==> config.mk <==
export PLATFORM = ihp-sg13g2
export DESIGN_NAME = cla_serial_adder_flat
export DESIGN_NICKNAME = d
export VERILOG_FILES = /design/src/rtl/cla_pkg.sv /design/src/rtl/cla_serial_adder_if.sv /design/src/rtl/cla4_slice.sv /design/src/rtl/cla_serial_adder.sv /design/src/flat_wrapper.sv
export SDC_FILE = /design/constraint.sdc
export NUM_CORES = 1
export LEC_CHECK = 0
export ABC_AREA = 1
export BUFFER_PORTS_ARGS = -buffer_cell sg13g2_buf_2
export CAP_MARGIN = 10
export CORE_MARGIN = 20
export CORE_UTILIZATION = 54
export DETAILED_ROUTE_END_ITERATION = 16
export PLACE_DENSITY_LB_ADDON = 0.05
export SYNTH_ARGS = -nofsm -noshare
export SYNTH_HDL_FRONTEND = slang
export SYNTH_SLANG_ARGS = --single-unit
==> constraint.sdc <==
create_clock -name clk -period 1.9 [get_ports clk]
set_clock_uncertainty 0.1 [all_clocks]
set_input_delay 0.19 -clock clk [delete_from_list [all_inputs] [get_ports clk]]
set_output_delay 0.19 -clock clk [all_outputs]
set_load 0.02 [all_outputs]
==> src/rtl/cla_pkg.sv <==
// ----------------------------------------------------------------------------
// cla_pkg
// Shared definitions for the serial carry-look-ahead adder:
//   NIBBLE_W         width of one look-ahead slice (bits per add cycle)
//   state_e          controller states (IDLE, ADD, DONE)
//   nibble_count_ok  elaboration-time legality check for operand widths
// ----------------------------------------------------------------------------
package cla_pkg;

  localparam int NIBBLE_W = 4;

  typedef enum logic [1:0] {
    IDLE = 2'd0,
    ADD  = 2'd1,
    DONE = 2'd2
  } state_e;

  // An operand width is legal when it splits into at least one whole nibble.
  function automatic bit nibble_count_ok(input int width);
    return (width >= NIBBLE_W) && ((width % NIBBLE_W) == 0);
  endfunction

endpackage

==> src/rtl/cla_serial_adder_if.sv <==
// ----------------------------------------------------------------------------
// cla_serial_adder_if
// Operand/result handshake bundle for cla_serial_adder.
//   in_valid/in_ready    operand handshake (a, b, cin)
//   out_valid/out_ready  result handshake (sum, cout, ovf)
// Modports:
//   master  producer/consumer side (drives operands, accepts results)
//   slave   adder side
// ----------------------------------------------------------------------------
interface cla_serial_adder_if #(
  parameter int WIDTH = 16
);

  logic             in_valid;
  logic             in_ready;
  logic [WIDTH-1:0] a;
  logic [WIDTH-1:0] b;
  logic             cin;
  logic             out_valid;
  logic             out_ready;
  logic [WIDTH-1:0] sum;
  logic             cout;
  logic             ovf;

  modport master (
    output in_valid, a, b, cin, out_ready,
    input  in_ready, out_valid, sum, cout, ovf
  );

  modport slave (
    input  in_valid, a, b, cin, out_ready,
    output in_ready, out_valid, sum, cout, ovf
  );

endinterface

==> src/rtl/cla4_slice.sv <==
// ----------------------------------------------------------------------------
// cla4_slice
// Purely combinational 4-bit carry-look-ahead adder slice.
//   a, b  4-bit addends
//   ci    carry into bit 0
//   s     4-bit sum
//   co    carry out of bit 3
//   c3    carry into bit 3 (used for signed overflow on the top nibble)
// ----------------------------------------------------------------------------
module cla4_slice (
  input  logic [3:0] a,
  input  logic [3:0] b,
  input  logic       ci,
  output logic [3:0] s,
  output logic       co,
  output logic       c3
);

  logic [3:0] g;
  logic [3:0] p;
  logic [4:0] c;

  assign g = a & b;
  assign p = a ^ b;

  // Every carry is a flat sum of products of g/p/ci, so no carry waits on a
  // lower carry.
  assign c[0] = ci;
  assign c[1] = g[0] | (p[0] & ci);
  assign c[2] = g[1] | (p[1] & g[0]) | (p[1] & p[0] & ci);
  assign c[3] = g[2] | (p[2] & g[1]) | (p[2] & p[1] & g[0])
              | (p[2] & p[1] & p[0] & ci);
  assign c[4] = g[3] | (p[3] & g[2]) | (p[3] & p[2] & g[1])
              | (p[3] & p[2] & p[1] & g[0])
              | (p[3] & p[2] & p[1] & p[0] & ci);

  assign s  = p ^ c[3:0];
  assign co = c[4];
  assign c3 = c[3];

endmodule

==> src/rtl/cla_serial_adder.sv <==
// ----------------------------------------------------------------------------
// cla_serial_adder
// Multi-cycle WIDTH-bit adder: one nibble per clock through a 4-bit CLA
// slice, with the inter-nibble carry held in a register.
//   clk    rising-edge clock
//   rst_n  asynchronous active-low reset
//   bus    cla_serial_adder_if.slave
//            in_valid/in_ready, a, b, cin       operand handshake
//            out_valid/out_ready, sum, cout, ovf result handshake
// Accept at edge E -> out_valid high after edge E+NIBBLES; result held until
// out_ready; the block returns to IDLE for one cycle before re-accepting.
// ----------------------------------------------------------------------------
module cla_serial_adder
  import cla_pkg::*;
#(
  parameter int WIDTH = 16
) (
  input  logic               clk,
  input  logic               rst_n,
  cla_serial_adder_if.slave  bus
);

  localparam int NIBBLES = WIDTH / NIBBLE_W;
  localparam int IDX_W   = (NIBBLES > 1) ? $clog2(NIBBLES) : 1;

  if (!nibble_count_ok(WIDTH)) begin : g_width_check
    $error("cla_serial_adder: WIDTH (%0d) must be a multiple of 4 and >= 4", WIDTH);
  end

  state_e           state_q;
  logic [WIDTH-1:0] a_q;
  logic [WIDTH-1:0] b_q;
  logic [WIDTH-1:0] sum_q;
  logic             carry_q;
  logic [IDX_W-1:0] idx_q;
  logic             cout_q;
  logic             ovf_q;

  logic [NIBBLE_W-1:0] a_nib;
  logic [NIBBLE_W-1:0] b_nib;
  logic [NIBBLE_W-1:0] s_nib;
  logic                slice_co;
  logic                slice_c3;
  logic                last_nib;

  // Nibble currently being added, selected by the running index.
  assign a_nib    = a_q[idx_q*NIBBLE_W +: NIBBLE_W];
  assign b_nib    = b_q[idx_q*NIBBLE_W +: NIBBLE_W];
  assign last_nib = (idx_q == IDX_W'(NIBBLES - 1));

  cla4_slice u_slice (
    .a  (a_nib),
    .b  (b_nib),
    .ci (carry_q),
    .s  (s_nib),
    .co (slice_co),
    .c3 (slice_c3)
  );

  // NOTE: state registers use non-blocking (<=) so every flop samples the
  // pre-edge values; blocking here would make the order of statements matter.
  always_ff @(posedge clk or negedge rst_n) begin
    if (!rst_n) begin
      state_q <= IDLE;
      a_q     <= '0;
      b_q     <= '0;
      sum_q   <= '0;
      carry_q <= 1'b0;
      idx_q   <= '0;
      cout_q  <= 1'b0;
      ovf_q   <= 1'b0;
    end else begin
      case (state_q)
        IDLE: begin
          if (bus.in_valid) begin
            a_q     <= bus.a;
            b_q     <= bus.b;
            carry_q <= bus.cin;
            idx_q   <= '0;
            state_q <= ADD;
          end
        end

        ADD: begin
          sum_q[idx_q*NIBBLE_W +: NIBBLE_W] <= s_nib;
          carry_q <= slice_co;
          idx_q   <= idx_q + 1'b1;
          if (last_nib) begin
            // Top nibble: its carry-out is the word carry, and signed
            // overflow is carry into the MSB disagreeing with carry out.
            cout_q  <= slice_co;
            ovf_q   <= slice_co ^ slice_c3;
            idx_q   <= '0;
            state_q <= DONE;
          end
        end

        DONE: begin
          if (bus.out_ready) begin
            state_q <= IDLE;
          end
        end

        default: state_q <= IDLE;
      endcase
    end
  end

  // Handshake flags decode straight from state so reset reaches them
  // without waiting for a clock edge.
  assign bus.in_ready  = (state_q == IDLE);
  assign bus.out_valid = (state_q == DONE);
  assign bus.sum       = sum_q;
  assign bus.cout      = cout_q;
  assign bus.ovf       = ovf_q;

endmodule

==> src/flat_wrapper.sv <==
// flat-port wrapper written by rule: the top's interface ports become plain ports
module cla_serial_adder_flat import cla_pkg::*;
#(
  parameter int WIDTH = 16
)
  (clk, rst_n, bus_in_valid, bus_a, bus_b, bus_cin, bus_out_ready, bus_in_ready, bus_out_valid, bus_sum, bus_cout, bus_ovf);
  cla_serial_adder_if #(.WIDTH(WIDTH)) bus_i ();
  input  logic clk;
  input  logic rst_n;
  input wire logic [$bits(bus_i.in_valid)-1:0] bus_in_valid;
  input wire logic [$bits(bus_i.a)-1:0] bus_a;
  input wire logic [$bits(bus_i.b)-1:0] bus_b;
  input wire logic [$bits(bus_i.cin)-1:0] bus_cin;
  input wire logic [$bits(bus_i.out_ready)-1:0] bus_out_ready;
  output wire logic [$bits(bus_i.in_ready)-1:0] bus_in_ready;
  output wire logic [$bits(bus_i.out_valid)-1:0] bus_out_valid;
  output wire logic [$bits(bus_i.sum)-1:0] bus_sum;
  output wire logic [$bits(bus_i.cout)-1:0] bus_cout;
  output wire logic [$bits(bus_i.ovf)-1:0] bus_ovf;
  assign bus_i.in_valid = bus_in_valid;
  assign bus_i.a = bus_a;
  assign bus_i.b = bus_b;
  assign bus_i.cin = bus_cin;
  assign bus_i.out_ready = bus_out_ready;
  assign bus_in_ready = bus_i.in_ready;
  assign bus_out_valid = bus_i.out_valid;
  assign bus_sum = bus_i.sum;
  assign bus_cout = bus_i.cout;
  assign bus_ovf = bus_i.ovf;
  cla_serial_adder #(.WIDTH(WIDTH)) u_core (.clk(clk), .rst_n(rst_n), .bus(bus_i));
endmodule
==> ihp-sg13g2_excerpts/config.mk <==
# Excerpt of ihp-sg13g2/config.mk
# A value set with ?= is a default, which the design's own settings replace.
export DONT_USE_CELLS += \
sg13g2_lgcp_1 \
sg13g2_sighold \
sg13g2_slgcp_1 \
sg13g2_dfrbp_2
export IO_PLACER_V ?= Metal2
export IO_PLACER_H ?= Metal3
export MIN_ROUTING_LAYER    ?= Metal2
export MAX_ROUTING_LAYER    ?= Metal5
==> ihp-sg13g2_excerpts/tech.lef <==
# Excerpt of ihp-sg13g2/lef/sg13g2_tech.lef
LAYER Metal2
  TYPE ROUTING ;
  DIRECTION VERTICAL ;
  PITCH 0.48 ;
  WIDTH 0.20 ;
END Metal2
LAYER Metal3
  TYPE ROUTING ;
  DIRECTION HORIZONTAL ;
  PITCH 0.42 ;
  WIDTH 0.20 ;
END Metal3
LAYER Metal4
  TYPE ROUTING ;
  DIRECTION VERTICAL ;
  PITCH 0.48 ;
  WIDTH 0.20 ;
END Metal4
LAYER Metal5
  TYPE ROUTING ;
  DIRECTION HORIZONTAL ;
  PITCH 0.42 ;
  WIDTH 0.20 ;
END Metal5
# Excerpt of ihp-sg13g2/lef/sg13g2_stdcell.lef
SITE CoreSite
  CLASS CORE ;
  SIZE 0.48 BY 3.78 ;
END CoreSite
==> ihp-sg13g2_excerpts/setRC.tcl <==
# Excerpt of ihp-sg13g2/setRC.tcl
# Resistance in kohm and capacitance in pF, per um of wire. Final timing uses extracted values instead.
set_layer_rc -layer Metal2 -resistance 2.53519E-03 -capacitance 1.69121E-04
set_layer_rc -layer Metal3 -resistance 1.54329E-03 -capacitance 1.82832E-04
set_layer_rc -layer Metal4 -resistance 6.31424E-04 -capacitance 1.66454E-04
set_layer_rc -layer Metal5 -resistance 6.84051E-04 -capacitance 8.57431E-05
set_wire_rc -signal -resistance 2.07259E-03 -capacitance 1.73072E-04
set_wire_rc -clock -resistance 2.48603E-03 -capacitance 1.44812E-04
==> ihp-sg13g2_excerpts/cells.lib <==
/* Parts of the Liberty data used for synthesis and timing (excerpt, values as in the source).
   Cells: for some kinds of gate, the type with the most total area after synthesis of the first
   run. Some cells of the worst setup path after layout of the first run are included. Delay tables
   are given for some arcs of that path, cut to the rows and columns near its slews and loads. Where
   several tables fit an arc's edges, the slowest sets its delay; tables that set no delay on this
   path are left out. Further tables are examples, with their first few index points only.
   Everything else is left out. */
/* ihp-sg13g2/lib/sg13g2_stdcell_typ_1p20V_25C.lib */
library (sg13g2_stdcell_typ_1p20V_25C) {
  delay_model : table_lookup;
  capacitive_load_unit (1,pf);
  leakage_power_unit : "1pW";
  time_unit : "1ns";
  voltage_unit : "1V";
  nom_temperature : 25;
  nom_voltage : 1.2;
  operating_conditions (sg13g2_stdcell_typ_1p20V_25C) {
    process : 1;
    temperature : 25;
    voltage : 1.2;
  }
  lu_table_template (TIMING_DELAY_7x7ds1) {
    variable_1 : input_net_transition;
    variable_2 : total_output_net_capacitance;
  }
  power_lut_template (passive_POWER_7x1ds1) {
    variable_1 : input_transition_time;
  }
  cell (sg13g2_a21oi_1) {
    area : 9.072;
    pin (Y) {
      direction : "output";
      function : "!((A1*A2)+B1)";
      timing () {
        related_pin : "A1";
        timing_sense : negative_unate;
        timing_type : combinational;
        cell_fall (TIMING_DELAY_7x7ds1) {
          index_1 ("0.0186, 0.0966, 0.174, 0.3294");
          index_2 ("0.001, 0.0234");
          values ( \
            "0.0394872, 0.134277", \
            "0.0686326, 0.176287", \
            "0.0868663, 0.213236", \
            "0.112125, 0.271752" \
          );
        }
      }
    }
    pin (A1) {
      direction : "input";
      capacitance : 0.00301392;
    }
    pin (A2) {
      direction : "input";
      capacitance : 0.00304949;
    }
    pin (B1) {
      direction : "input";
      capacitance : 0.00287829;
    }
  }
  cell (sg13g2_dfrbpq_1) {
    area : 48.9888;
    cell_leakage_power : 510.516;
    pin (Q) {
      direction : "output";
      function : "IQ";
      timing () {
        related_pin : "CLK";
        timing_sense : non_unate;
        timing_type : rising_edge;
        cell_rise (TIMING_DELAY_7x7ds1) {
          index_1 ("0.0186, 0.0966");
          index_2 ("0.039, 0.0648");
          values ( \
            "0.264872, 0.336742", \
            "0.303134, 0.374646" \
          );
        }
      }
    }
    pin (CLK) {
      direction : "input";
      capacitance : 0.00276968;
      internal_power () {
        rise_power (passive_POWER_7x1ds1) {
          index_1 ("0.0186, 0.0966, 0.174");
          values ( \
            "0.0110468, 0.0106605, 0.0106869" \
          );
        }
      }
    }
    pin (D) {
      direction : "input";
      capacitance : 0.00141962;
    }
    pin (RESET_B) {
      direction : "input";
      capacitance : 0.00508666;
    }
    ff (IQ,IQN) {
      clear : "RESET_B'";
      clocked_on : "CLK";
      next_state : "D";
    }
  }
  cell (sg13g2_inv_2) {
    area : 7.2576;
    pin (Y) {
      direction : "output";
      function : "!(A)";
      timing () {
        related_pin : "A";
        timing_sense : negative_unate;
        timing_type : combinational;
        cell_rise (TIMING_DELAY_7x7ds1) {
          index_1 ("0.0186, 0.0966, 0.174");
          index_2 ("0.001, 0.0468");
          values ( \
            "0.0178818, 0.0843021", \
            "0.0336635, 0.126716", \
            "0.0413265, 0.160105" \
          );
        }
      }
    }
    pin (A) {
      direction : "input";
      capacitance : 0.00567488;
    }
  }
  cell (sg13g2_mux2_1) {
    area : 18.144;
    cell_leakage_power : 246.339;
    pin (X) {
      direction : "output";
      function : "(!S*A0)+(S*A1)";
    }
    pin (A0) {
      direction : "input";
      capacitance : 0.00278055;
    }
    pin (A1) {
      direction : "input";
      capacitance : 0.00288461;
    }
    pin (S) {
      direction : "input";
      capacitance : 0.00505031;
    }
  }
  cell (sg13g2_nand2_1) {
    area : 7.2576;
    cell_leakage_power : 81.2456;
    pin (Y) {
      direction : "output";
      function : "!(A*B)";
      timing () {
        related_pin : "A";
        timing_sense : negative_unate;
        timing_type : combinational;
        cell_fall (TIMING_DELAY_7x7ds1) {
          index_1 ("0.0186, 0.0966, 0.174, 0.3294");
          index_2 ("0.001, 0.0234");
          values ( \
            "0.0301493, 0.124142", \
            "0.0529312, 0.165599", \
            "0.0657727, 0.201198", \
            "0.083334, 0.257155" \
          );
        }
      }
    }
    pin (A) {
      direction : "input";
      capacitance : 0.00288593;
    }
    pin (B) {
      direction : "input";
      capacitance : 0.00297812;
    }
  }
  cell (sg13g2_nor2_1) {
    area : 7.2576;
    pin (Y) {
      direction : "output";
      function : "!(A+B)";
      timing () {
        related_pin : "A";
        timing_sense : negative_unate;
        timing_type : combinational;
        cell_fall (TIMING_DELAY_7x7ds1) {
          index_1 ("0.0186, 0.0966, 0.174");
          index_2 ("0.001, 0.0234");
          values ( \
            "0.025147, 0.0766595", \
            "0.0514367, 0.123247", \
            "0.0665129, 0.158645" \
          );
        }
      }
    }
    pin (A) {
      direction : "input";
      capacitance : 0.00304068;
    }
    pin (B) {
      direction : "input";
      capacitance : 0.00291906;
    }
  }
  cell (sg13g2_xnor2_1) {
    area : 14.5152;
    pin (Y) {
      direction : "output";
      function : "!(A^B)";
      timing () {
        related_pin : "A";
        timing_sense : positive_unate;
        timing_type : combinational;
        when : "B";
        cell_fall (TIMING_DELAY_7x7ds1) {
          index_1 ("0.0186, 0.0966, 0.174");
          index_2 ("0.001, 0.0234, 0.039");
          values ( \
            "0.071193, 0.16795, 0.232227", \
            "0.106734, 0.203694, 0.26812", \
            "0.130174, 0.227612, 0.291968" \
          );
        }
      }
    }
    pin (A) {
      direction : "input";
      capacitance : 0.00562179;
    }
    pin (B) {
      direction : "input";
      capacitance : 0.00508831;
    }
  }
}
Yosys cells after proc, flatten, opt, wreduce, memory -nomap -nowiden
Index checks and enable logic that the tools add are counted.
Widths: inputs -> output; s select.
- register bits after elaboration: 55
- input port bits: 37
- output and inout port bits: 20
- word-level logic and storage cells: 66
- $add $sub $neg: 2
- eq/ne operators: 6
- shift operators: 4
- multiplexer cells: 10
- bitwise logic cells: 30
- reduce and logical (&&, ||, !) cells: 6
- operators with widths (operator ; count):
    $neg 4->34 ; 1
    $shift 4x34->16 const A ; 1
    $shiftx 4x34->16 ; 1
    $shiftx 16x5->4 ; 2
    $and 1x1->1 ; 16
    $bwmux 16 ; 1
    $mux 2 ; 5
    $or 1x1->1 ; 10
    $xor 4x4->4 ; 2
    $pmux 2 s3 ; 1
    $reduce_and 2->1 ; 3
    $and 4x4->4 ; 1
    $eq 2x2->1 const B ; 2
    $ne 2x2->1 const B ; 2
    $pmux 2 s2 ; 1
    $reduce_and 3->1 ; 1
    $add 2x1->2 const B ; 1
    $eq 2x1->1 const B ; 1
    $logic_not 2->1 ; 1
    $ne 2x1->1 const B ; 1
    $pmux 1 s2 ; 1
    $reduce_bool 2->1 ; 1
    $mux 1 ; 1
    $xor 1x1->1 ; 1

Logic depth before layout (Yosys ltp)
Gate-level depths: netlist of the first run.
- depth after elaboration: 9
- mapped depth: 14

Modules after synthesis
Synthesis of the first run repeated with hierarchy kept, for this count alone.
- cell total of the unflattened synthesis: 292
- area, all modules: 4653.7 um2
- by module, submodules not included (module ; instances ; cells each ; area each (um2) ; sequential area each (um2)):
    cla_serial_adder ; 1 ; 268 ; 4417.8 ; 2694.4
    cla4_slice ; 1 ; 24 ; 235.9 ; 0.0

Worst setup path after synthesis of the first run
No wires, ideal clock.
- kind: reg2reg
- start: register u_core.idx_q[0]
- end: register u_core.sum_q[15], in the netlist u_core.bus.sum[15]
- data arrival time: 1207 ps
- data required time: 1667 ps
- setup slack: 460 ps
- cell stages (with the launch flop): 12
- period minus slack after synthesis: 1440 ps
- cells stage by stage: dfrbpq_1 > buf_16 > nor2_2 > nand2_1 > o21ai_1 > nor2_1 > xnor2_1 > o21ai_1 > nand2_2 > nand2_2 > xor2_1 > a21oi_1
- longest elaborated chain between the ends: 9
- elaborated cells between the ends (all ways): 24
- RTL lines (what ; RTL line ; text):
    from (decl) ; cla_serial_adder.sv:35 ; logic [IDX_W-1:0] idx_q;
    from (signal assigned) ; cla_serial_adder.sv:87 ; idx_q <= idx_q + 1'b1;
    $shiftx 16x5->4, on equally long branches ; cla_serial_adder.sv:47, cla_serial_adder.sv:48 ;
    $xor 4x4->4 / $and 4x4->4 (equally long branches) ; cla4_slice.sv:24, cla4_slice.sv:23 ;
    $and 1x1->1, on equally long branches ; cla4_slice.sv:31, cla4_slice.sv:32 ;
    $or 1x1->1 (tied with other cells) ; cla4_slice.sv:31 ; assign c[3] = g[2] | (p[2] & g[1]) | (p[2] & p[1] & g[0])
    $or 1x1->1 / $and 1x1->1 (equally long branches) ; cla4_slice.sv:31, cla4_slice.sv:32 ;
    $or 1x1->1 ; cla4_slice.sv:32 ; | (p[2] & p[1] & p[0] & ci);
    $xor 4x4->4 ; cla4_slice.sv:37 ; assign s = p ^ c[3:0];
    $shiftx 4x34->16 ; cla_serial_adder.sv:85 ; sum_q[idx_q*NIBBLE_W +: NIBBLE_W] <= s_nib;
    $bwmux 16 * ; cla_serial_adder.sv:85 ;
    to (signal, indexed assignment) ; cla_serial_adder.sv:85 ;
    to (decl) ; cla_serial_adder.sv:33 ; logic [WIDTH-1:0] sum_q;
Every way passes the cells marked *; elsewhere a longest branch is shown, timed or not.
A chain may end at the register's enable or synchronous reset.

Worst setup path after layout of the first run
- start: register u_core.idx_q[0]
- end: register u_core.sum_q[11], in the netlist u_core.bus.sum[11]
The elaborated chain is that of the path after synthesis.

The excerpt's cells in the synthesized netlist of the first run
- cells by type (library cell ; count ; area (um2)):
    dfrbpq_1 ; 55 ; 2694.4
    mux2_1 ; 31 ; 562.5
    nand2_1 ; 33 ; 239.5
    nor2_1 ; 29 ; 210.5
    a21oi_1 ; 19 ; 172.4
    xnor2_1 ; 3 ; 43.5
    inv_2 ; 3 ; 21.8
    other types (15) ; 58 ; 569.6
    all cells ; 231 ; 4514.1

Cell delays on the worst setup path of the routed design of the first run
Extracted parasitics: loads include the wires, and delays are computed at the effective capacitance, not at the whole load.
- kind: reg2reg
- clock arrival at the launching flip-flop: 0.2357 ns
- arc by arc (library cell ; arc ; edges ; wire delay to the input (ns) ; input slew (ns) ; load capacitance (pF) ; arc delay (ns) ; arrival at the output (ns)):
    dfrbpq_1 ; CLK -> Q ; rise -> rise ; 0.0000 ; 0.0492 ; 0.0437 ; 0.2925 ; 0.5282
    nand2_1 ; A -> Y ; rise -> fall ; 0.0006 ; 0.1820 ; 0.0198 ; 0.1822 ; 0.7110
    inv_2 ; A -> Y ; fall -> rise ; 0.0001 ; 0.1534 ; 0.0250 ; 0.0975 ; 0.8087
    nand2_1 ; A -> Y ; rise -> fall ; 0.0002 ; 0.0816 ; 0.0033 ; 0.0595 ; 0.8684
    nand2_1 ; A -> Y ; fall -> rise ; 0.0000 ; 0.0419 ; 0.0059 ; 0.0445 ; 0.9129
    nor2_1 ; A -> Y ; rise -> fall ; 0.0001 ; 0.0422 ; 0.0098 ; 0.0558 ; 0.9688
    xnor2_1 ; A -> Y ; fall -> fall ; 0.0001 ; 0.0476 ; 0.0103 ; 0.1247 ; 1.0936
    o21ai_1 ; A1 -> Y ; fall -> rise ; 0.0001 ; 0.0821 ; 0.0119 ; 0.1676 ; 1.2614
    nand2_2 ; A -> Y ; rise -> fall ; 0.0000 ; 0.1573 ; 0.0103 ; 0.0863 ; 1.3477
    nand2_2 ; A -> Y ; fall -> rise ; 0.0001 ; 0.0630 ; 0.0098 ; 0.0463 ; 1.3941
    xor2_1 ; B -> X ; rise -> rise ; 0.0000 ; 0.0371 ; 0.0164 ; 0.1710 ; 1.5651
    a21oi_1 ; A1 -> Y ; rise -> fall ; 0.0001 ; 0.1589 ; 0.0023 ; 0.0903 ; 1.6555
- data arrival time: 1.6555 ns
- data required time: 1.9075 ns
- setup slack: 0.2519 ns

==> results.py, run 1 <==
metrics = {
    "floorplanning": {
        "die_h_um": 131,
        "start_util_pct": 56.9,
        "boundaryPins": 57,
        "core.rowCount": 23,
        "die_x_um": 131,
        "fp.coreArea_um2": 7930,
        "die_area_um2": 17300,
        "nWellTaps": 0,
    },
    "sta": {
        "drv_fanout": 0,
        "max_slew_margin_pct": 87.4,
        "tightest_slew_ns": 0.316,
        "finalSetupViolCount": 0,
        "tns_ns": 0,
        "max_freq_mhz": 607,
        "drv_slew": 0,
        "rsz0062_at_grt": "no",
        "fin_crit_sh_pct": 86.7,
        "setup_ws_ns": 0.252,
        "period_needed_ns": 1.65,
        "hold_viol": 0,
    },
    "final_layout": {
        "seqCellArea_um2": 2690,
        "drive_above_1_share_pct": 23.9,
        "syn2layout_area_growth_pct": 15.3,
        "multi_input_area_um2": 1630,
        "nets": 348,
        "stdcell_count": 310,
        "n_antenna_cell": 0,
        "final_area_um2": 5210,
        "fillers": 393,
    },
    "cts": {
        "cts_setup_buffers": 0,
        "path_clk_slew_ns": 0.05,
        "cts-root-buf": "buf_4",
        "cts_hold_buf": 0,
        "clkLatencyLatePin_ns": 0.24,
        "cts_resized": 0,
        "htree_levels": 3,
        "cts_tree": "done",
        "cts_buffer_depth": 2,
        "cts_buffers": 9,
        "cts_num_sinks": 55,
    },
    "critical_path": {
        "arrival_ns": 1.66,
        "crit_path_max_fanout": 8,
        "reg2reg_depth": 11,
        "crit_required_ns": 1.91,
        "end_kind": "flip-flop",
        "worstSetupStartpointType": "flip-flop",
        "worst-setup-path-type": "reg2reg",
    },
    "placement": {
        "io_buffers": 56,
        "dpl.cell_count": 300,
        "placed_cell_area_um2": 5070,
        "dp_slack_ns": 0.261,
        "gp_congestion": 0.504,
        "dpl.hpwl_um": 6060,
    },
    "global_routing": {
        "overflow": 0,
        "grt_max_degree": 9,
        "grt_pass1_wl_um": 11800,
        "grt_util_all_layers_pct": 6.29,
        "antenna_found_initial": 0,
        "grt_pass1_vias": 1905,
    },
    "detailed_routing": {
        "via_per_inst": 5.67,
        "detail_route.wl_per_cell_um": 24.4,
        "drc": 0,
        "detail-route-antenna-nets": 0,
        "vias": 1758,
        "drt_iter0_markers": 103,
        "routed_wl_um": 7560,
        "first_pass_iters": 4,
    },
    "logic_synthesis": {
        "seq_area_frac_synth_pct": 59.7,
        "synthTopCellsByCount": "dfrbpq_1 (55), nand2_1 (33), mux2_1 (31)",
        "ys_ff_latch": 55,
        "synth_area_leader_cell": "dfrbpq_1",
        "synth_area_leaders": "dfrbpq_1 (60%), mux2_1 (12%), nand2_1 (5.3%), nor2_1 (4.7%), a21oi_1 (3.8%)",
        "yosysUniqueCellTypes": 22,
        "synth_top_area_share_pct": 59.7,
        "yosys_warnings": 1,
        "syn_area_um2": 4510,
        "avgSynthCellArea_um2": 19.5,
        "synth_fp_nets": 268,
        "syn_inst": 231,
        "yosysMostFrequentCell": "dfrbpq_1",
        "synth_ff_type": "dfrbpq_1",
    },
    "hold_path": {
        "min_path_cells": 3,
        "hold_path_class": "in2reg",
    },
    "run_status": {
        "status": "completed",
    },
    "run": {
        "drv_cap": 0,
    },
}
-- cells by family (layout without fill, tap and decap cells) --
| logic type | count (synthesis) | count (layout) | share of synthesized area [%] |
|---|---|---|---|
| xor+xnor | 6 | 6 | 1.93 |
| flops | 55 | 55 | 59.7 |
| buf+inv | 22 | 101 | 4.22 |
| mux | 31 | 31 | 12.5 |
| compound gates | 36 | 36 | 7.71 |
| simple gates | 81 | 81 | 14.0 |
-- per-stage QoR --
stage | hold slack, ns | util, %
finish | 0.0279 | 65.7
global route | 0.00855 | 65.7
CTS | 0.0157 | 65.7
detailed placement | 0.186 | 63.9
global placement | 0.186 | 63.9
floorplan | 0.171 | -
-- worst paths after layout --
check,from,slack [ns],endpoint
worst max-delay path,u_core.idx_q[0],0.25,u_core.bus.sum[11]
worst min-delay path,bus_b[9],0.03,u_core.b_q[9]
worst max register to register,u_core.idx_q[0],0.25,u_core.bus.sum[11]
worst min register to register,u_core.bus.cout,0.20,u_core.bus.cout
max in group asynchronous,rst_n,1.13,u_core.b_q[12]
min in group asynchronous,rst_n,0.10,u_core.bus.sum[1]
-- final cells by class --
type	count	area share [%]
clock buffers	9	2.51
clock inverters	1	0.105
inverters	16	1.78
multi-input cells	154	31.3
flip-flops and latches	55	51.8
repair buffers	75	12.5
-- routing by layer --
| metal | global-route usage, % | wire [um] |
|---|---|---|
| Metal5 | 0 | 0 |
| Metal4 | 0 | 84 |
| Metal3 | 10.2 | 3480 |
| Metal2 | 15.6 | 3990 |
-- placed cells by master, fill, tap and decap left out, types with 8 or more instances in the layout --
cell type   n
buf_2      56
dfrbpq_1   55
nand2_1    33
mux2_1     31
nor2_1     29
a21oi_1    19
buf_1      18
inv_1      14
o21ai_1    11
buf_4      10
nand3_1     8
-- worst max-delay path: stages, from the launching register on --
cell and delay [ns]:
dfrbpq_1 0.29, nand2_1 0.18, inv_2 0.10, nand2_1 0.06
nand2_1 0.04, nor2_1 0.06, xnor2_1 0.12, o21ai_1 0.17
nand2_2 0.09, nand2_2 0.05, xor2_1 0.17, a21oi_1 0.09
-- state kept, by name, summed over array words and instances, names as in the netlist --
register / flops
u_core.bus.sum: 16
u_core.a_q: 16
u_core.bus.cout: 1
u_core.b_q: 16
u_core.carry_q: 1
u_core.idx_q: 2
u_core.state_q: 2
u_core.bus.ovf: 1
Power of run 1 is not shown: default switching activity piles up to over one toggle a cycle in this logic, so the estimate is an artifact.
==> inputs of run 2 (changes only) <==
--- a/config.mk
+++ b/config.mk
@@ -8,7 +8,7 @@
 export ABC_AREA = 1
 export BUFFER_PORTS_ARGS = -buffer_cell sg13g2_buf_2
 export CAP_MARGIN = 10
-export CORE_MARGIN = 20
+export CORE_MARGIN = 17
 export CORE_UTILIZATION = 54
 export DETAILED_ROUTE_END_ITERATION = 16
 export PLACE_DENSITY_LB_ADDON = 0.05
==> run 2 against run 1 <==
Cell area is 0.24% lower. First-iteration DRC count up 7.8%. Global-route usage grew 0.46 points. Cell count down 0.32%. Register-to-register slack about the same. Worst setup slack better by 0.0052 ns. Sequential share of layout area up 0.13 points.
==> results.py, run 2 (same netlist as run 1, synthesis figures left out) <==
metrics = {
    "sta": {
        "tns_ns": 0,
        "drv_slew": 0,
        "rsz0062_at_grt": "no",
        "hold_viol": 0,
        "tightest_slew_ns": 0.343,
        "finalSetupViolCount": 0,
        "drv_fanout": 0,
        "period_needed_ns": 1.64,
        "max_freq_mhz": 609,
        "max_slew_margin_pct": 86.3,
        "fin_crit_sh_pct": 86.5,
    },
    "critical_path": {
        "cp_num_buf_inv": 1,
        "startpoint": "u_core.idx_q[0]",
        "r2r_slack_ns": 0.26,
        "worstSetupStartpointType": "flip-flop",
        "path_cells": "nor2_2, buf_1, nand2_1, o21ai_1, a221oi_1, xor2_1, nand2_2, nand2_2, xor2_1, a21oi_1",
        "end_kind": "flip-flop",
        "cpMaxStageDelayCell": "dfrbpq_1",
        "reg2reg_depth": 10,
        "reg2reg_from": "u_core.idx_q[0]",
        "r2r_end": "u_core.bus.sum[7]",
        "arrival_ns": 1.64,
        "crit_path_max_fanout": 8,
        "slowest_delay_ns": 0.28,
        "crit_family": "XOR/XNOR gates",
        "worst-setup-path-type": "reg2reg",
        "crit_required_ns": 1.90,
    },
    "global_routing": {
        "grt_max_degree": 9,
        "grt_pass1_vias": 1899,
        "antenna_found_initial": 0,
        "grt_pass1_wl_um": 11700,
        "grt_util_all_layers_pct": 6.75,
        "overflow": 0,
    },
    "run": {
        "drv_cap": 0,
    },
    "hold_path": {
        "hold_path_class": "in2reg",
        "hp-start": "bus_b[6]",
        "min_path_cells": 3,
        "hold-path-endpoint": "u_core.b_q[6]",
    },
    "cts": {
        "cts_hold_buf": 0,
        "cts_buffers": 9,
        "htree_levels": 3,
        "cts_num_sinks": 55,
        "cts-root-buf": "buf_4",
        "path_clk_slew_ns": 0.05,
        "cts_buffer_depth": 2,
        "cts_setup_buffers": 0,
        "clkLatencyLatePin_ns": 0.23,
        "cts_resized": 0,
        "cts_tree": "done",
    },
    "final_layout": {
        "n_antenna_cell": 0,
        "drive_above_1_share_pct": 23.9,
        "final_cell_mix": "buf_2 (57), dfrbpq_1 (55), nand2_1 (33), mux2_1 (31), nor2_1 (29)",
        "syn2layout_area_growth_pct": 15.0,
        "nets": 347,
        "layout_commonest_cell": "buf_2",
    },
    "floorplanning": {
        "boundaryPins": 57,
        "die_h_um": 125,
        "die_x_um": 125,
        "core.rowCount": 23,
        "start_util_pct": 57.2,
        "die_area_um2": 15700,
        "fp.coreArea_um2": 7890,
        "nWellTaps": 0,
    },
    "detailed_routing": {
        "via_per_inst": 5.72,
        "routed_wl_um": 7400,
        "detail_route.wl_per_cell_um": 23.9,
        "dr_wl_metal4_um": 65,
        "drt-metal2-wl_um": 3900,
        "vias": 1769,
        "drc": 0,
        "route.metal3.wl_um": 3430,
        "first_pass_iters": 4,
        "detail-route-antenna-nets": 0,
        "drt_iter0_markers": 111,
    },
    "placement": {
        "gp_congestion": 0.489,
        "dpl.hpwl_um": 6040,
        "io_buffers": 56,
    },
    "run_status": {
        "status": "completed",
    },
}
-- run 2: changes by cell type in the layout (fill, tap and decap cells not counted), sizes merged --
cell and change:
buf -1
-- run 2: worst register-to-register path: stages, from the launching register on --
cell      delay, ns
dfrbpq_1       0.28
nor2_2         0.13
buf_1          0.12
nand2_1        0.05
o21ai_1        0.05
a221oi_1       0.14
xor2_1         0.21
nand2_2        0.10
nand2_2        0.06
xor2_1         0.18
a21oi_1        0.10
-- run 2: worst max path at each step --
stage	to	depth (start not counted)	slack (ns)
floorplan	u_core.bus.sum[15]	11	0.46
global placement	u_core.bus.sum[7]	11	0.37
detailed placement	u_core.bus.sum[7]	10	0.26
CTS	u_core.bus.sum[7]	10	0.26
global route	u_core.bus.sum[7]	11	0.11
finish	u_core.bus.sum[7]	10	0.26
-- run 2: cell type report --
| cell class | instances | area, um^2 |
|---|---|---|
| Inverter | 16 | 92.5 |
| Fill cell | 389 | 2690 |
| Multi-Input combinational cell | 154 | 1630 |
| Clock buffer | 9 | 131 |
| Sequential cell | 55 | 2690 |
| Clock inverter | 1 | 5.44 |
| Timing Repair Buffer | 74 | 640 |
-- run 2: per-layer routing --
metal   vias up  part of all wire [%]  global-route usage (%)
Metal1      973                     -                       -
Metal2      772                    53                    16.7
Metal3       24                    46                    11.0
Metal4        0                  0.88                       0
Metal5        -                     0                       0
-- run 2: metrics by stage --
stage	cell area (um^2)	instances	setup slack, ns	hold WS (ns)	utilization, %
after global placement	5060	299	0.375	0.184	64.1
after CTS	5190	309	0.256	0.0275	65.8
final	5190	309	0.257	0.0341	65.8
after global routing	5190	309	0.113	0.0171	65.8
after detailed placement	5060	299	0.257	0.184	64.1
after floorplan	4510	231	0.460	0.171	-
Power of run 2 is left out for the same reason.
==> inputs of run 3 (changes only) <==
--- a/config.mk
+++ b/config.mk
@@ -9,7 +9,7 @@
 export BUFFER_PORTS_ARGS = -buffer_cell sg13g2_buf_2
 export CAP_MARGIN = 10
 export CORE_MARGIN = 17
-export CORE_UTILIZATION = 54
+export CORE_UTILIZATION = 58
 export DETAILED_ROUTE_END_ITERATION = 16
 export PLACE_DENSITY_LB_ADDON = 0.05
 export SYNTH_ARGS = -nofsm -noshare
==> constraint.sdc (replaced) <==
create_clock -name clk -period 1.99 [get_ports clk]
set_clock_uncertainty 0.1 [all_clocks]
set_input_delay 0.199 -clock clk [delete_from_list [all_inputs] [get_ports clk]]
set_output_delay 0.199 -clock clk [all_outputs]
set_load 0.02 [all_outputs]
==> run 3 against run 2 <==
Cell count rose by 0.32%. Register-to-register slack barely moved. First-iteration DRC count fell by 30%. Clock-buffer cell count did not move. Critical path depth rose by 2. Cell area rose by 0.10%. Utilization rose by 5.3 points. Sequential share of layout area fell by 0.054 points. Worst hold slack improved by 0.0065 ns. Critical path type unchanged. Global-route usage rose by 0.49 points. Fmax fell by 5.8%. Critical endpoint is now u_core.bus.sum[11].
==> results.py, run 3 (same netlist as run 1, synthesis figures left out) <==
metrics = {
    "run_status": {
        "status": "completed",
    },
    "cts": {
        "cts_buffer_depth": 2,
        "cts_num_sinks": 55,
        "cts_setup_buffers": 0,
        "cts_tree": "done",
        "clkLatencyLatePin_ns": 0.23,
        "cts_resized": 0,
        "htree_levels": 3,
        "cts-root-buf": "buf_4",
        "path_clk_slew_ns": 0.05,
        "cts_hold_buf": 0,
        "cts_buffers": 9,
    },
    "critical_path": {
        "slowest_delay_ns": 0.23,
        "arrival_ns": 1.75,
        "crit_path_max_fanout": 8,
        "end_kind": "flip-flop",
        "crit_required_ns": 1.99,
        "worstSetupStartpointType": "flip-flop",
        "worst-setup-path-type": "reg2reg",
        "path_cells": "buf_1, inv_2, nor2_1, nand2_1, nand2_1, nor2_1, xnor2_1, o21ai_1, nand2_2, nand2_2, xor2_1, a21oi_1",
        "cpMaxStageDelayCell": "dfrbpq_1",
    },
    "placement": {
        "dpl.hpwl_um": 5800,
        "io_buffers": 56,
        "gp_congestion": 0.508,
        "placed_cell_area_um2": 5060,
    },
    "sta": {
        "max_slew_margin_pct": 87.3,
        "tightest_slew_ns": 0.319,
        "period_needed_ns": 1.74,
        "fin_crit_sh_pct": 87.6,
        "drv_slew": 0,
        "finalSetupViolCount": 0,
        "tns_ns": 0,
        "drv_fanout": 0,
        "max_freq_mhz": 573,
        "rsz0062_at_grt": "no",
        "hold_viol": 0,
    },
    "detailed_routing": {
        "via_per_inst": 5.64,
        "drt_iter0_markers": 78,
        "detail_route.wl_per_cell_um": 23.4,
        "first_pass_iters": 4,
        "drc": 0,
        "vias": 1747,
        "routed_wl_um": 7260,
        "detail-route-antenna-nets": 0,
    },
    "run": {
        "drv_cap": 0,
    },
    "global_routing": {
        "grt_use_metal2_pct": 17.1,
        "metal4_usage_pct": 0,
        "grt_util_all_layers_pct": 7.24,
        "grt_pass1_wl_um": 11700,
        "grt_max_degree": 9,
        "overflow": 0,
        "grt_busiest_layer": "Metal2",
        "grt_pass1_vias": 1964,
        "antenna_found_initial": 0,
        "gr-usage-metal3_pct": 12.4,
    },
    "floorplanning": {
        "core.rowCount": 22,
        "die_area_um2": 14900,
        "nWellTaps": 0,
        "die_x_um": 122,
        "start_util_pct": 61.8,
        "die_h_um": 122,
        "fp.coreArea_um2": 7300,
        "boundaryPins": 57,
    },
    "final_layout": {
        "fillers": 341,
        "drive_above_1_share_pct": 23.5,
        "nets": 348,
        "layout_commonest_cell": "buf_2",
        "final_cell_mix": "buf_2 (56), dfrbpq_1 (55), nand2_1 (33), mux2_1 (31), nor2_1 (29)",
        "utilization_pct": 71.2,
        "final_area_um2": 5200,
        "syn2layout_area_growth_pct": 15.2,
        "n_antenna_cell": 0,
    },
    "hold_path": {
        "hold_path_class": "in2reg",
    },
}
==> run 3: metrics by stage <==
| stage | instances | hold WS, ns | setup WS, ns |
|---|---|---|---|
| 2_1_floorplan | 231 | 0.171 | 0.550 |
| 3_3_place_gp | 300 | 0.186 | 0.294 |
| 3_5_place_dp | 300 | 0.191 | 0.272 |
| 4_1_cts | 310 | 0.0303 | 0.243 |
| 5_1_grt | 310 | 0.0211 | 0.0513 |
| 6_report | 310 | 0.0406 | 0.246 |
==> run 3: worst max-delay path, delay by kind of cell, from the launching register on <==
kind	cells	cell delay, ns
flops	1	0.23
simple gates	6	0.46
xor+xnor	2	0.30
compound gates	2	0.26
buf+inv	2	0.28
==> run 3: final cells by class <==
cell class                 count  area, um^2  area share, %
timing repair buffer          75         646           12.4
clock buffer                   9         131           2.51
multi-input combinational    154        1630           31.3
clock inverter                 1        5.44          0.105
sequential                    55        2690           51.8
inverter                      16        92.5           1.78
==> run 3: path summary, 6_finish.rpt <==
kind,start,end,slack [ns],cells after the start
max,u_core.idx_q[0],u_core.bus.sum[11],0.25,12
max reg2reg,u_core.idx_q[0],u_core.bus.sum[11],0.25,12
min,bus_b[9],u_core.b_q[9],0.04,3
min reg2reg,u_core.b_q[6],u_core.b_q[6],0.20,2
max in group asynchronous,rst_n,u_core.bus.cout,1.20,3
min in group asynchronous,rst_n,u_core.a_q[7],0.08,1
==> run 3: per-layer routing <==
metal / routed length [um] / up-vias
Metal1: - / 977
Metal2: 3710 / 752
Metal3: 3450 / 18
Metal4: 99 / 0
Metal5: 0 / -
Power of run 3 is left out for the same reason.
